**src/rtl/uc_pkg.sv**
```systemverilog
// -----------------------------------------------------------------------------
// uc_pkg
// Shared constants and types for the unit-clause transmit path.
//   UC_LENGTH  : size of the literal space
//   LIT_W      : literal width in bits
//   lit_t      : signed literal (two's complement, 0 reserved)
//   tx_state_e : transmitter FSM states
// -----------------------------------------------------------------------------
package uc_pkg;

  localparam int UC_LENGTH = 512;
  localparam int LIT_W     = $clog2(UC_LENGTH);

  typedef logic signed [LIT_W-1:0] lit_t;

  typedef enum logic [1:0] {
    IDLE  = 2'd0,
    RESP  = 2'd1,
    FLUSH = 2'd2
  } tx_state_e;

endpackage

```
**src/rtl/uc_lit_fifo.sv**
```systemverilog
// -----------------------------------------------------------------------------
// uc_lit_fifo
// Single-engine literal FIFO.
// Optional build macro: UC_DEDUP_EN -- when defined, a push whose literal
// matches any currently valid entry is dropped.
// Ports:
//   clk, rst_n  : clock, asynchronous active-low reset
//   push        : push strobe (literal 0 is ignored)
//   push_lit    : literal to store
//   pop         : pop strobe (ignored when empty)
//   clear       : discard all entries; overrides push and pop
//   head        : oldest entry (valid only when !empty)
//   count       : number of stored entries
//   full, empty : status derived from the registered count
// -----------------------------------------------------------------------------
module uc_lit_fifo
  import uc_pkg::*;
#(
  parameter int LIT_W = uc_pkg::LIT_W,
  parameter int DEPTH = 4
) (
  input  logic                     clk,
  input  logic                     rst_n,
  input  logic                     push,
  input  logic [LIT_W-1:0]         push_lit,
  input  logic                     pop,
  input  logic                     clear,
  output logic [LIT_W-1:0]         head,
  output logic [$clog2(DEPTH):0]   count,
  output logic                     full,
  output logic                     empty
);

  localparam int PTR_W = $clog2(DEPTH);
  localparam int CNT_W = PTR_W + 1;

  logic [LIT_W-1:0] mem [DEPTH];
  logic [PTR_W-1:0] rd_ptr_q, rd_ptr_d;
  logic [PTR_W-1:0] wr_ptr_q, wr_ptr_d;
  logic [CNT_W-1:0] count_q, count_d;
  logic             dup;
  logic             do_push;
  logic             do_pop;

  assign full  = (count_q == CNT_W'(DEPTH));
  assign empty = (count_q == '0);
  assign head  = mem[rd_ptr_q];
  assign count = count_q;

`ifdef UC_DEDUP_EN
  // Only slots between the read pointer and read pointer + count hold live
  // data; stale slots must not suppress a push.
  logic [DEPTH-1:0] hit;
  for (genvar gi = 0; gi < DEPTH; gi++) begin : g_cmp
    logic [PTR_W-1:0] offs;
    assign offs    = PTR_W'(gi) - rd_ptr_q;
    assign hit[gi] = ({1'b0, offs} < count_q) && (mem[gi] == push_lit);
  end
  assign dup = |hit;
`else
  assign dup = 1'b0;
`endif

  // A full FIFO still accepts a push when the head leaves in the same cycle;
  // the write lands in the slot being vacated.
  assign do_pop  = pop & ~empty & ~clear;
  assign do_push = push & (|push_lit) & ~dup & (~full | do_pop) & ~clear;

  always_comb begin
    rd_ptr_d = rd_ptr_q;
    wr_ptr_d = wr_ptr_q;
    count_d  = count_q;
    if (clear) begin
      rd_ptr_d = '0;
      wr_ptr_d = '0;
      count_d  = '0;
    end else begin
      if (do_pop)  rd_ptr_d = rd_ptr_q + PTR_W'(1);
      if (do_push) wr_ptr_d = wr_ptr_q + PTR_W'(1);
      count_d = count_q + CNT_W'(do_push) - CNT_W'(do_pop);
    end
  end

  always_ff @(posedge clk or negedge rst_n) begin
    if (!rst_n) begin
      rd_ptr_q <= '0;
      wr_ptr_q <= '0;
      count_q  <= '0;
    end else begin
      rd_ptr_q <= rd_ptr_d;
      wr_ptr_q <= wr_ptr_d;
      count_q  <= count_d;
    end
  end

  // Storage carries no reset; contents are only observed through count.
  always_ff @(posedge clk) begin
    if (do_push) mem[wr_ptr_q] <= push_lit;
  end

endmodule

```
**src/rtl/uc_eng_tx.sv**
```systemverilog
// -----------------------------------------------------------------------------
// uc_eng_tx
// Engine-side transmitter toward the unit-clause arbiter. Buffers literals
// from NUM_ENGINE engines in per-engine FIFOs, answers a one-hot grant with a
// single-cycle response and flushes everything on conflict.
// Optional build macro: UC_DEDUP_EN (duplicate-literal suppression per FIFO).
// Ports:
//   clk, rst_n     : clock, asynchronous active-low reset
//   eng_push       : per-engine push strobe
//   eng_lit        : per-engine literal, packed engine-major
//   eng_full       : per-engine FIFO full
//   engmask        : grant from arbiter, lowest set bit wins
//   conflict       : flush request
//   eng2uca_valid  : one-cycle response strobe
//   eng2uca_empty  : granted engine had nothing to send
//   eng2uca        : literal returned to the arbiter
//   busy           : any FIFO holds data
// -----------------------------------------------------------------------------
module uc_eng_tx #(
  parameter int NUM_ENGINE = 4,
  parameter int UC_LENGTH  = 512,
  parameter int FIFO_DEPTH = 4
) (
  input  logic                                      clk,
  input  logic                                      rst_n,
  input  logic [NUM_ENGINE-1:0]                     eng_push,
  input  logic [NUM_ENGINE*$clog2(UC_LENGTH)-1:0]   eng_lit,
  output logic [NUM_ENGINE-1:0]                     eng_full,
  input  logic [NUM_ENGINE-1:0]                     engmask,
  input  logic                                      conflict,
  output logic                                      eng2uca_valid,
  output logic                                      eng2uca_empty,
  output logic [$clog2(UC_LENGTH)-1:0]              eng2uca,
  output logic                                      busy
);
  import uc_pkg::*;

  localparam int LIT_BITS = $clog2(UC_LENGTH);
  localparam int SEL_W    = (NUM_ENGINE > 1) ? $clog2(NUM_ENGINE) : 1;
  localparam int CNT_W    = $clog2(FIFO_DEPTH) + 1;

  tx_state_e            state_q, state_d;
  logic                 valid_q, valid_d;
  logic                 empty_q, empty_d;
  logic [LIT_BITS-1:0]  lit_q, lit_d;

  logic [SEL_W-1:0]     sel;
  logic [NUM_ENGINE-1:0] pop_vec;
  logic                 flush;
  logic [NUM_ENGINE-1:0] fifo_empty;
  logic [NUM_ENGINE-1:0] fifo_full;
  logic [LIT_BITS-1:0]  head_arr  [NUM_ENGINE];
  logic [CNT_W-1:0]     count_arr [NUM_ENGINE];

  for (genvar gi = 0; gi < NUM_ENGINE; gi++) begin : g_fifo
    uc_lit_fifo #(
      .LIT_W (LIT_BITS),
      .DEPTH (FIFO_DEPTH)
    ) u_fifo (
      .clk      (clk),
      .rst_n    (rst_n),
      .push     (eng_push[gi]),
      .push_lit (eng_lit[gi*LIT_BITS +: LIT_BITS]),
      .pop      (pop_vec[gi]),
      .clear    (flush),
      .head     (head_arr[gi]),
      .count    (count_arr[gi]),
      .full     (fifo_full[gi]),
      .empty    (fifo_empty[gi])
    );
  end

  // Lowest set grant bit wins; scanning downward leaves the lowest index last.
  always_comb begin
    sel = '0;
    for (int i = NUM_ENGINE - 1; i >= 0; i--) begin
      if (engmask[i]) sel = SEL_W'(i);
    end
  end

  always_comb begin
    state_d = state_q;
    pop_vec = '0;
    flush   = 1'b0;
    valid_d = 1'b0;
    empty_d = 1'b0;
    lit_d   = '0;
    case (state_q)
      IDLE: begin
        // Conflict outranks a simultaneous grant: nothing is popped.
        if (conflict) begin
          state_d = FLUSH;
        end else if (|engmask) begin
          pop_vec[sel] = 1'b1;
          valid_d      = 1'b1;
          empty_d      = fifo_empty[sel];
          lit_d        = fifo_empty[sel] ? '0 : head_arr[sel];
          state_d      = RESP;
        end
      end
      RESP: begin
        // The registered response is on the outputs now; grants are ignored.
        state_d = conflict ? FLUSH : IDLE;
      end
      FLUSH: begin
        flush   = 1'b1;
        state_d = IDLE;
      end
      default: state_d = IDLE;
    endcase
  end

  always_ff @(posedge clk or negedge rst_n) begin
    if (!rst_n) begin
      state_q <= IDLE;
      valid_q <= 1'b0;
      empty_q <= 1'b0;
      lit_q   <= '0;
    end else begin
      state_q <= state_d;
      valid_q <= valid_d;
      empty_q <= empty_d;
      lit_q   <= lit_d;
    end
  end

  // Status comes from registered counts only; tie off unused count bits.
  logic [NUM_ENGINE-1:0] nonempty;
  for (genvar gi = 0; gi < NUM_ENGINE; gi++) begin : g_stat
    assign nonempty[gi] = (count_arr[gi] != '0);
  end

  assign eng_full      = fifo_full;
  assign busy          = |nonempty;
  assign eng2uca_valid = valid_q;
  assign eng2uca_empty = empty_q;
  assign eng2uca       = lit_q;

endmodule

```
**config.mk**
```make
export PLATFORM = ihp-sg13g2
export DESIGN_NAME = uc_eng_tx
export DESIGN_NICKNAME = d
export VERILOG_FILES = /design/src/rtl/uc_pkg.sv /design/src/rtl/uc_lit_fifo.sv /design/src/rtl/uc_eng_tx.sv
export SDC_FILE = /design/constraint.sdc
export NUM_CORES = 1
export LEC_CHECK = 0
export BUFFER_PORTS_ARGS = -buffer_cell sg13g2_buf_2
export CORE_ASPECT_RATIO = 1.5
export CORE_UTILIZATION = 53
export CTS_BUF_LIST = sg13g2_buf_16
export CTS_CLUSTER_DIAMETER = 150
export DETAILED_ROUTE_END_ITERATION = 8
export MAX_ROUTING_LAYER = Metal4
export PLACE_DENSITY = 0.74
export SLEW_MARGIN = 20
export SYNTH_ARGS = -nofsm -noshare
export SYNTH_HDL_FRONTEND = slang
export SYNTH_SLANG_ARGS = --single-unit
```
**constraint.sdc**
```tcl
create_clock -name clk -period 2.1 [get_ports clk]
set_input_delay 0.42 -clock clk [delete_from_list [all_inputs] [get_ports clk]]
set_output_delay 0.42 -clock clk [all_outputs]
set_load 0.02 [all_outputs]
```
Word level (Yosys, flattened, before mapping)

Memory sizes are Yosys's and may differ from the RTL's.
Index checks and enable logic that the tools add are counted.

Bits in registers: 41
Bits in writable memories: 144
Input bits: 47
Output and inout port bits: 16
Logic and storage cells: 161
Memories kept: 4

Memories:

| name                 | depth | width | rd ports | clocked after memory_dff | write ports | line              | RTL |
|---|---|---|---|---|---|---|---|
| g_fifo[0].u_fifo.mem | 4     | 9     | 1        | 0                        | 1           | uc_lit_fifo.sv:37 | `logic [LIT_W-1:0] mem [DEPTH];` |
| g_fifo[1].u_fifo.mem | 4     | 9     | 1        | 0                        | 1           | uc_lit_fifo.sv:37 |  |
| g_fifo[2].u_fifo.mem | 4     | 9     | 1        | 0                        | 1           | uc_lit_fifo.sv:37 |  |
| g_fifo[3].u_fifo.mem | 4     | 9     | 1        | 0                        | 1           | uc_lit_fifo.sv:37 |  |

$add $sub $neg: 16
Order comparisons: 3
Equality and inequality tests: 7
Mux-type cells: 57
Bitwise gates (word level): 34
Reduce and logical (&&, ||, !) cells: 24

Operators with widths:

| kind                                                                 | count |
|---|---|
| 9-bit two-way mux                                                    | 6 |
| 2-bit two-way mux                                                    | 23 |
| 9-bit OR reduction                                                   | 4 |
| 1-bit bitwise AND                                                    | 20 |
| 9-bit binary-select mux with 2-bit select                            | 1 |
| 1-bit two-way mux                                                    | 17 |
| 2-bit by 1-bit adder with 2-bit output, second input constant        | 8 |
| 2-bit nonzero test                                                   | 8 |
| 3-bit by 1-bit adder with 3-bit output                               | 4 |
| 3-bit equality test, second input constant                           | 4 |
| 3-bit logical NOT                                                    | 4 |
| 3-bit two-way mux                                                    | 4 |
| 4-bit two-way mux                                                    | 3 |
| 3-bit nonzero test                                                   | 4 |
| 3-bit by 1-bit subtractor with 3-bit output                          | 4 |
| 1-bit NOT                                                            | 9 |
| 4-bit OR reduction                                                   | 2 |
| 1-bit OR                                                             | 4 |
| 2-bit case mux with 2 select lines                                   | 1 |
| 3-bit greater-or-equal comparator, second input constant             | 1 |
| 2-bit by 3-bit < comparator with 1-bit output, second input constant | 1 |
| 3-bit != test, second input constant                                 | 1 |
| 2-bit NOT with 3-bit output                                          | 1 |
| 1-bit binary-select mux with 2-bit select                            | 1 |
| 6 further kinds                                                      | 6 |

Depth between registers and ports, before layout

Gate-level depths: netlist of the first run.

Depth in word-level cells: 19
Depth in mapped cells: 10
Gate-level depth less buffers: 5

Modules after synthesis

Synthesis of the first run repeated with hierarchy kept, for this count alone.

Cell total of the unflattened synthesis: 705
Area total of the unflattened synthesis: 16752.0 µm²

By module, submodules not included:

| module                             | instances | cells an instance | area each (µm²) | sequential area each (µm²) |
|---|---|---|---|---|
| uc_lit_fifo (g_fifo[0].u_fifo ...) | 2         | 154               | 3808.4          | 2106.5 |
| uc_lit_fifo (g_fifo[2].u_fifo ...) | 2         | 151               | 3783.0          | 2106.5 |
| uc_eng_tx                          | 1         | 95                | 1569.1          | 636.9 |

Worst setup path before layout of the first run

Ideal clock, no wire load.

Kind: input port to flip-flop
Start: in engmask[0]
End: mem g_fifo[2].u_fifo.mem[2][0] (netlist bit)
Setup time: 118 ps
Arrival: 1435 ps
Data required time: 1982 ps
Setup slack: 547 ps
Cell stages on the path: 9
Path buffers: 4
Cells stage by stage: buf_4 -> nor2_1 -> nand3_1 -> buf_2 -> a221oi_1 -> buf_2 -> nand3b_1 -> buf_4 -> mux2_1

Longest elaborated chain between the ends: 15
Elaborated cells between the ends (all ways): 17
Those cells by class: order compare: 2; mux: 8; bitwise: 5; reduce/logical: 2

Ends and longest elaborated chain:

| what                                                                                                                                                       | line              | RTL |
|---|---|---|
| start, declared                                                                                                                                            | uc_eng_tx.sv:29   | `input logic [NUM_ENGINE-1:0] engmask,` |
| 2-bit two-way mux                                                                                                                                          | uc_eng_tx.sv:77   | `if (engmask[i]) sel = SEL_W'(i);` |
| 2-bit by 3-bit < comparator with 1-bit output (implied by the code) / 2-bit by 1-bit greater-or-equal comparator with 1-bit output (equally long branches) | uc_eng_tx.sv:94   | `pop_vec[sel] = 1'b1;` |
| 1-bit logical AND (implied by the code)                                                                                                                    | uc_eng_tx.sv:94   |  |
| 1-bit two-way mux (implied by the code)                                                                                                                    | uc_eng_tx.sv:94   |  |
| 1-bit demux with 2-bit select                                                                                                                              | uc_eng_tx.sv:94   |  |
| 4-bit two-way mux *                                                                                                                                        | uc_eng_tx.sv:93   | `end else if (\|engmask) begin` |
| 4-bit two-way mux *                                                                                                                                        | uc_eng_tx.sv:91   | `if (conflict) begin` |
| 4-bit two-way mux *                                                                                                                                        | uc_eng_tx.sv:88   | `case (state_q)` |
| 1-bit bitwise AND * (2 in series)                                                                                                                          | uc_lit_fifo.sv:66 | `assign do_pop = pop & ~empty & ~clear;` |
| 1-bit OR *                                                                                                                                                 | uc_lit_fifo.sv:67 | `assign do_push = push & (\|push_lit) & ~dup & (~full \| do_pop) & ~clear;` |
| 1-bit bitwise AND * (2 in series)                                                                                                                          | uc_lit_fifo.sv:67 |  |
| 1-bit two-way mux *                                                                                                                                        | uc_lit_fifo.sv:98 | `if (do_push) mem[wr_ptr_q] <= push_lit;` |
| 1-bit two-way mux (implied by the code) *                                                                                                                  | uc_lit_fifo.sv:98 |  |
| end, declared                                                                                                                                              | uc_lit_fifo.sv:37 |  |

Every way passes the cells marked *; elsewhere a longest branch is shown, timed or not.

Worst setup path in the final report of the first run

Start: reg state_q[1]
End: mem g_fifo[3].u_fifo.mem[1][2] (netlist bit)

Longest elaborated chain between the ends: 9
Elaborated cells between the ends (all ways): 12
Those cells by class: eq/ne: 1; mux: 4; bitwise: 6; reduce/logical: 1

Ends and longest elaborated chain:

| what                                                            | line                                 | RTL |
|---|---|---|
| start, declared                                                 | uc_eng_tx.sv:42                      | `tx_state_e state_q, state_d;` |
| start signal, assigned                                          | uc_eng_tx.sv:120                     | `state_q <= state_d;` |
| 2-bit logical NOT / 2-bit equality test (equally long branches) | uc_eng_tx.sv:88                      |  |
| 4-bit two-way mux / 1-bit two-way mux (equally long branches)   | uc_eng_tx.sv:88                      |  |
| 1-bit bitwise AND / 1-bit NOT (equally long branches)           | uc_lit_fifo.sv:66, uc_lit_fifo.sv:67 |  |
| 1-bit bitwise AND                                               | uc_lit_fifo.sv:66                    |  |
| 1-bit OR                                                        | uc_lit_fifo.sv:67                    |  |
| 1-bit bitwise AND                                               | uc_lit_fifo.sv:67                    |  |
| 1-bit bitwise AND *                                             | uc_lit_fifo.sv:67                    |  |
| 1-bit two-way mux *                                             | uc_lit_fifo.sv:98                    |  |
| 1-bit two-way mux (implied by the code) *                       | uc_lit_fifo.sv:98                    |  |
| end, declared                                                   | uc_lit_fifo.sv:37                    |  |

Marks and branches as above.

==> flow_metrics.tcl, run 1 <==
set metrics [dict create \
    maxSlewHeadroom_pct 82.9 \
    antenna_found_initial 0 \
    setup_viol 0 \
    ant_nets 0 \
    grt_overflow 0 \
    crit_buf_inv 1 \
    drv_fanout 1 \
    final_cell_count_no_fill 952 \
    comb_power_share_pct 16.8 \
    cts_resized 0 \
    synth_top_cell_area_share_pct 55.6 \
    synthFlopType "dfrbpq_1" \
    crit_path_end_kind "register" \
    ys_ff_latch 185 \
    drive_above_1_share_pct 12.3 \
    ys_top_cells_by_area "dfrbpq_1 56%, mux2_1 18%, mux4_1 8.4%" \
    root_buffer "buf_16" \
    cts_tree "done" \
    yosys_warnings 1 \
    status "complete, but fails checks" \
    cts_buffers 49 \
    clkPwrFrac_pct 32.0 \
    p_switching_mw 2.90 \
    power.leakage_nw 797 \
    fin_tns_setup_ns 0 \
    area_growth_pct 23.2 \
    wl_microns 29600 \
    drcViolationCount 0 \
    final_max_slew_viol_count 0 \
    htree_levels 5 \
    holdPathStages 1 \
    die_w_microns 178 \
    gp_congestion 0.603 \
    power.total_mw 14.7 \
    startpoint_type "register" \
    cp.arrival_ns 1.90 \
    irDropWorstVdd_v 0.0140 \
    fin_skew_ns 0.00729 \
    rows 56 \
    netlist_area_sq_mm 0.0163 \
    dpl.hpwl_microns 22600 \
    cts_setup_buffers 0 \
    yosys-top-cells-count "185 x dfrbpq_1, 161 x mux2_1, 37 x buf_1" \
    port-buffer-count 62 \
    hold_viol_final 0 \
    reg2reg_depth 6 \
    worstPathMaxFanout 7 \
    synthDistinctLibCells 32 \
    cts-hold-fix-buffers 0 \
    grt_max_degree 17 \
    setup.worst_path.class "register to register" \
    rsz0062_at_grt "false" \
    fmax_mhz 577 \
    synth_most_common_cell "dfrbpq_1" \
    clkTransAtPathRegs_ns 0.02 \
    dieArea_sq_mm 0.0445 \
    internal_power_mw 11.8 \
    dr.first_iter.drc_count 309 \
    grt_use_total_pct 12.6 \
    worst_pin_slew_ns 0.429 \
    drt_pre_antenna_iters 4 \
    ioPinCount 63 \
    vias 6061 \
    initial_core_util_pct 54.0 \
    critical_path.max_stage_delay_ns 0.34 \
    grt_pass1_vias 6378 \
    crit_path_top_delay_cell "a221oi_1" \
    cts.path.max_buffers 3 \
    nNetsFinal 994 \
    p_per_area_mw_per_mm2 731 \
    ys_seq_area_share_pct 55.6 \
    placed_cells 896 \
    n_tap_cell 0 \
    hold_path.class "register to register" \
    path_cells "nor3_2 -> nand3_1 -> a221oi_1 -> nand3b_1 -> buf_1 -> mux2_1" \
    period_needed_ns 1.73 \
    grt_pass1_wl_microns 45800 \
    yosys.area.top_type "dfrbpq_1" \
    cts_sinks 185 \
    clk_latency_ns 0.29 \
    syn_avg_cell_area_sq_um 23.7 \
    syn_inst 687 \
    required_ns 2.26 \
    max-cap-violations 0 \
    die_h_microns 250 \
    vias_per_cell 6.37 \
    core_sq_mm 0.0302 \
    path_delay_family "simple AND/OR/NAND/NOR gates" \
    seq_power_share_pct 51.2 \
    swShare_pct 19.7 \
    wire_per_inst_microns 31.1 \
    insertedDiodeCount 0 \
    path_depth 6 \
    violations "fanout limit" \
    fin_crit_sh_pct 82.6 \
]
==> worst register-to-register path, stage delays in order (launching register included) <==
cell	delay [ns]
dfrbpq_1	0.22
nor3_2	0.23
nand3_1	0.27
a221oi_1	0.34
nand3b_1	0.17
buf_1	0.21
mux2_1	0.18
==> path summary, 6_finish.rpt <==
check,startpoint,endpoint,slack (ns)
max in group asynchronous,rst_n,g_fifo[1].u_fifo.rd_ptr_q[1],1.19
worst max-delay path,state_q[1],g_fifo[3].u_fifo.mem[1][2],0.37
worst max register to register,state_q[1],g_fifo[3].u_fifo.mem[1][2],0.37
worst min register to register,g_fifo[1].u_fifo.mem[1][6],g_fifo[1].u_fifo.mem[1][6],0.31
worst min-delay path,g_fifo[1].u_fifo.mem[1][6],g_fifo[1].u_fifo.mem[1][6],0.31
min in group asynchronous,rst_n,g_fifo[2].u_fifo.rd_ptr_q[1],0.39
==> through the flow <==
stage               setup WS, ns  hold slack, ns  utilization (%)  cell area (sq um)
floorplan                  0.547           0.299                -              17300
detailed placement         0.142           0.310             59.1              17800
global placement           0.217           0.306             59.1              17800
global route               0.247           0.308             66.5              20100
CTS                        0.396           0.310             66.5              20100
finish                     0.366           0.314             66.5              20100
==> power by group through the flow <==
stage                     registers (mW)  clock network [mW]  logic, mW
final                               7.51                4.69       2.47
after global routing                7.64                4.88       2.67
after CTS                           7.53                4.72       2.49
after detailed placement            7.55                   0       2.45
after global placement              7.48                   0       2.38
after floorplan                     7.25                   0       2.00
==> cell usage in the layout, fill, tap and decap left out, drive strengths merged, types with 10 or more instances in the layout <==
master,count
dfrbpq,185
buf,176
mux2,161
tiehi,144
mux4,36
nor2,34
nor3,28
and2,26
inv,22
a221oi,16
nor4,15
nand2,15
nand3,13
o21ai,10
nand3b,10
==> routing by layer <==
layer | GRT usage (%) | wire length (microns) | vias to the layer above
Metal4 | 0.449 | 1250 | 0
Metal1 | - | - | 3068
Metal5 | - | 0 | -
Metal2 | 24.5 | 16600 | 2819
Metal3 | 12.7 | 11800 | 174
==> area by class of cell <==
class                   instances  area (sq um)
tie cells                     144          1050
fillers                      1326         10100
clock buffers                  49          2220
clock inverters                 7          38.1
multi-input cells             425          6590
repair buffers                127          1040
inverters                      15          81.6
flip-flops and latches        185          9060
==> cell families (layout without fill, tap and decap cells) <==
kind of cell	count (synthesis)	after routing	synth area share (%)
flops	185	185	55.6
other cells	1	144	0.0445
mux	197	197	26.3
compound gates	42	42	3.02
xor+xnor	14	14	1.25
simple gates	172	172	9.83
buf+inv	76	198	3.94
==> registers in the layout, indices dropped and copies added, names as in the netlist <==
name and count:
g_fifo.u_fifo.mem 144, state_q 2, eng2uca 9, g_fifo.u_fifo.wr_ptr_q 8, g_fifo.u_fifo.rd_ptr_q 8, g_fifo.u_fifo.count 12, eng2uca_valid 1, eng2uca_empty 1
(Power assumes the default switching activity.)
==> run 2, diff against run 1 <==
==> constraint.sdc (replaced) <==
create_clock -name clk -period 1.6 [get_ports clk]
set_input_delay 0.32 -clock clk [delete_from_list [all_inputs] [get_ports clk]]
set_output_delay 0.32 -clock clk [all_outputs]
set_load 0.02 [all_outputs]
==> flow_metrics.tcl, run 2 (same netlist as run 1, synthesis figures left out) <==
set metrics [dict create \
    status "complete, but fails checks" \
    violations "fanout limit" \
    antenna_found_initial 0 \
    preCtsSetupSlack_ns -0.0195 \
    grt_use_total_pct 13.1 \
    hold_path.class "input port to register" \
    final_area_sq_mm 0.0205 \
    largest_reg_flops 144 \
    root_buffer "buf_16" \
    area_growth_pct 25.7 \
    die_h_microns 250 \
    fin_skew_ns 0.00887 \
    grt_pass1_vias 6685 \
    max-cap-violations 0 \
    drive_above_1_share_pct 15.3 \
    final_max_slew_viol_count 0 \
    ioPinCount 63 \
    setup_viol 0 \
    hold_ws_ns 0.212 \
    drt_pre_antenna_iters 5 \
    worstPathMaxFanout 7 \
    final_common_cell "dfrbpq_1" \
    port-buffer-count 62 \
    hold_viol_final 0 \
    drv_fanout 1 \
    power.leakage_nw 785 \
    worst_pin_slew_ns 0.336 \
    rows 56 \
    insertedDiodeCount 0 \
    irDropWorstVdd_v 0.00779 \
    setup.worst_path.class "register to register" \
    final_cell_mix "185 x dfrbpq_1, 161 x mux2_1, 144 x tiehi, 84 x buf_2, 56 x buf_1" \
    fin_tns_setup_ns 0 \
    n_tap_cell 0 \
    vias 6205 \
    htree_levels 5 \
    initial_core_util_pct 54.0 \
    area.sequential_sq_mm 0.00906 \
    fillerInstances 1268 \
    ant_nets 0 \
    period_needed_ns 1.47 \
    grt_max_degree 17 \
    vias_per_cell 6.34 \
    cts_sinks 185 \
    fmax_mhz 680 \
    die_w_microns 178 \
    nNetsFinal 1021 \
    gp_congestion 0.593 \
    wire_per_inst_microns 31.5 \
    multi_input_area_sq_mm 0.00660 \
    cp.arrival_ns 1.64 \
    cts.path.max_buffers 3 \
    rsz0062_at_grt "false" \
    cts_setup_buffers 0 \
    required_ns 1.77 \
    fin_crit_sh_pct 91.9 \
    grt_overflow 0 \
    fin_ws_ns 0.129 \
    clk_latency_ns 0.29 \
    maxSlewHeadroom_pct 86.6 \
    grt_pass1_wl_microns 47500 \
    dr.first_iter.drc_count 341 \
    dpl_cell_area_sq_mm 0.0182 \
    p_per_area_mw_per_mm2 949 \
    top_register "g_fifo.u_fifo.mem" \
    dieArea_sq_mm 0.0445 \
    core_sq_mm 0.0302 \
    drcViolationCount 0 \
    wl_microns 30800 \
    startpoint_type "register" \
    cts_tree "done" \
    clkTransAtPathRegs_ns 0.02 \
    cts_buffers 49 \
    dpl.hpwl_microns 23100 \
    crit_path_end_kind "register" \
]
-- run 2: layer usage --
metal,track usage [%],vias to the layer above,wire [microns]
Metal5,-,-,0
Metal1,-,3124,-
Metal3,13.4,193,12300
Metal4,0.639,0,1540
Metal2,25.1,2888,17000
-- run 2: layout make-up --
type                    count  share of cell area [%]
tie cells                 144                    5.10
multi-input cells         425                    32.2
flip-flops and latches    185                    44.2
clock buffers              49                    10.8
repair buffers            154                    7.05
clock inverters             7                   0.186
inverters                  15                   0.398
-- run 2: timing repair --
action | 4_1_cts | 5_1_grt
resized for setup | 0 | 1
endpoints found under the setup margin | 0 | 1
hold buffers | 0 | 0
-- run 2: metrics by stage --
stage / util, % / total power, mW / instances
finish: 67.9 / 19.4 / 979
floorplan: - / 12.1 / 830
global route: 67.9 / 20.1 / 979
detailed placement: 60.4 / 13.3 / 923
CTS: 67.9 / 19.5 / 979
global placement: 60.4 / 13.1 / 923
-- run 2: critical path, stage by stage (launching register included) --
cell and delay, ns:
dfrbpq_1 0.22, nand2b_1 0.19, nand2_1 0.18, a221oi_1 0.15, buf_4 0.16, nand3_1 0.17
buf_1 0.14, mux2_1 0.15
-- run 2: worst paths after layout --
path	start	end	slack, ns	cells past startpoint
max in group asynchronous	rst_n	g_fifo[3].u_fifo.count[2]	0.95	3
hold / removal	conflict	state_q[1]	0.21	2
min in group asynchronous	rst_n	g_fifo[2].u_fifo.rd_ptr_q[1]	0.29	1
setup reg to reg	state_q[0]	g_fifo[1].u_fifo.mem[3][3]	0.13	7
setup / recovery	state_q[0]	g_fifo[1].u_fifo.mem[3][3]	0.13	7
hold reg to reg	g_fifo[1].u_fifo.mem[1][2]	g_fifo[1].u_fifo.mem[1][2]	0.31	1
-- run 2: power breakdown --
| group | total (mW) | switching, mW | internal, mW |
|---|---|---|---|
| Combinational | 3.41 | 1.34 | 2.07 |
| Clock | 6.16 | 1.72 | 4.45 |
| Sequential | 9.87 | 0.831 | 9.04 |
==> run 3, diff against run 2 <==
--- a/config.mk
+++ b/config.mk
@@ -8,7 +8,6 @@
 export BUFFER_PORTS_ARGS = -buffer_cell sg13g2_buf_2
 export CORE_ASPECT_RATIO = 1.5
 export CORE_UTILIZATION = 53
-export CTS_BUF_LIST = sg13g2_buf_16
 export CTS_CLUSTER_DIAMETER = 150
 export DETAILED_ROUTE_END_ITERATION = 8
 export MAX_ROUTING_LAYER = Metal4
==> flow_metrics.tcl, run 3 (same netlist as run 1, synthesis figures left out) <==
set metrics [dict create \
    clkTransAtPathRegs_ns 0.03 \
    vias 6094 \
    area_growth_pct 21.4 \
    irDropWorstVdd_v 0.00848 \
    nNetsFinal 1021 \
    wl_microns 30000 \
    core_sq_mm 0.0302 \
    cts-hold-fix-buffers 0 \
    power.leakage_nw 802 \
    rows 56 \
    grt_overflow 0 \
    final_cell_count_no_fill 979 \
    final_common_cell "dfrbpq_1" \
    gp_congestion 0.593 \
    n_tap_cell 0 \
    die_w_microns 178 \
    period_needed_ns 1.48 \
    worstPathMaxFanout 7 \
    cts_tree "done" \
    vias_per_cell 6.22 \
    startpoint_type "register" \
    drcViolationCount 0 \
    placed_cells 923 \
    clk_latency_ns 0.38 \
    setup.worst_path.class "register to output pin" \
    maxSlewHeadroom_pct 86.4 \
    ioPinCount 63 \
    port-buffer-count 62 \
    required_ns 1.28 \
    top_register "g_fifo.u_fifo.mem" \
    grt_pass1_vias 6615 \
    root_buffer "buf_8" \
    hold_viol_final 0 \
    grt_max_degree 17 \
    p_per_area_mw_per_mm2 893 \
    largest_reg_flops 144 \
    fmax_mhz 677 \
    hold_path.class "input port to register" \
    cts_setup_buffers 0 \
    cts_buffers 49 \
    wire_per_inst_microns 30.6 \
    final_cell_mix "185 x dfrbpq_1, 161 x mux2_1, 144 x tiehi, 84 x buf_2, 56 x buf_1" \
    multi_input_area_sq_mm 0.00661 \
    fin_ws_ns 0.123 \
    initial_core_util_pct 54.0 \
    preCtsSetupSlack_ns -0.0195 \
    grt_pass1_wl_microns 46500 \
    cp.arrival_ns 1.16 \
    final_max_slew_viol_count 0 \
    fillerInstances 1346 \
    cts_sinks 185 \
    grt_use_total_pct 12.7 \
    violations "fanout limit" \
    max-cap-violations 0 \
    insertedDiodeCount 0 \
    drv_fanout 1 \
    cts.path.max_buffers 3 \
    fin_skew_ns 0.0109 \
    rsz0062_at_grt "false" \
    antenna_found_initial 0 \
    fin_crit_sh_pct 92.3 \
    ant_nets 0 \
    dieArea_sq_mm 0.0445 \
    crit_path_end_kind "output pin" \
    dpl.hpwl_microns 23100 \
    status "complete, but fails checks" \
    htree_levels 5 \
    drt_pre_antenna_iters 4 \
    setup_viol 0 \
    worst_pin_slew_ns 0.342 \
    area.sequential_sq_mm 0.00906 \
    utilization_pct 65.6 \
    die_h_microns 250 \
    dr.first_iter.drc_count 273 \
    drive_above_1_share_pct 15.5 \
]
[run 3: cell count changes in the layout (fill, tap and decap cells not counted)]
cell    change
nor3_1      -2
nor3_2      +2
buf_8      +33
buf_16     -33
[run 3: worst paths after layout]
check	from	to	slack [ns]	cells past startpoint
max in group asynchronous	rst_n	g_fifo[3].u_fifo.count[2]	1.03	3
worst max register to register	state_q[0]	g_fifo[1].u_fifo.mem[3][3]	0.14	7
worst max-delay path	g_fifo[0].u_fifo.count[1]	busy	0.12	3
worst min-delay path	conflict	state_q[1]	0.13	2
min in group asynchronous	rst_n	g_fifo[2].u_fifo.rd_ptr_q[1]	0.22	1
worst min register to register	g_fifo[1].u_fifo.mem[1][2]	g_fifo[1].u_fifo.mem[1][2]	0.31	1
[run 3: power breakdown]
group	switching (mW)	internal, mW	total (mW)
Clock	1.46	2.98	4.44
Combinational	1.31	2.08	3.39
Sequential	0.819	9.02	9.84
[run 3: final cells by class]
cell class / instances / area share, %
timing repair buffer: 154 / 7.30
clock buffer: 49 / 7.60
sequential: 185 / 45.8
multi-input combinational: 425 / 33.4
tie: 144 / 5.28
inverter: 15 / 0.413
clock inverter: 7 / 0.193
[run 3: metal layers]
layer / wire length (microns) / up-vias / part of all wire [%] / global-route usage, %
Metal1: - / 3115 / - / -
Metal2: 16700 / 2809 / 56 / 24.4
Metal3: 12100 / 170 / 40 / 13.2
Metal4: 1270 / 0 / 4.2 / 0.519
Metal5: 0 / - / 0 / -
[run 3: what timing repair did]
item                       4_1_cts  5_1_grt
setup endpoints to repair        1        1
resized for setup                1        2
pin swaps                        0        1
[run 3: through the flow]
stage | instance area (sq um) | hold slack (ns) | power [mW] | TNS [ns]
3_5_place_dp | 18200 | 0.305 | 13.3 | -0.152
6_report | 19800 | 0.131 | 17.7 | 0
5_1_grt | 19800 | 0.118 | 18.4 | 0
3_3_place_gp | 18200 | 0.308 | 13.1 | -0.0122
2_1_floorplan | 17300 | 0.299 | 12.1 | 0
4_1_cts | 19800 | 0.115 | 17.7 | 0
[run 3: critical path, cell delays in order, from the launching register on]
cell and delay [ns]:
dfrbpq_1 0.23, nor3_1 0.21, nand4_1 0.20, buf_2 0.15
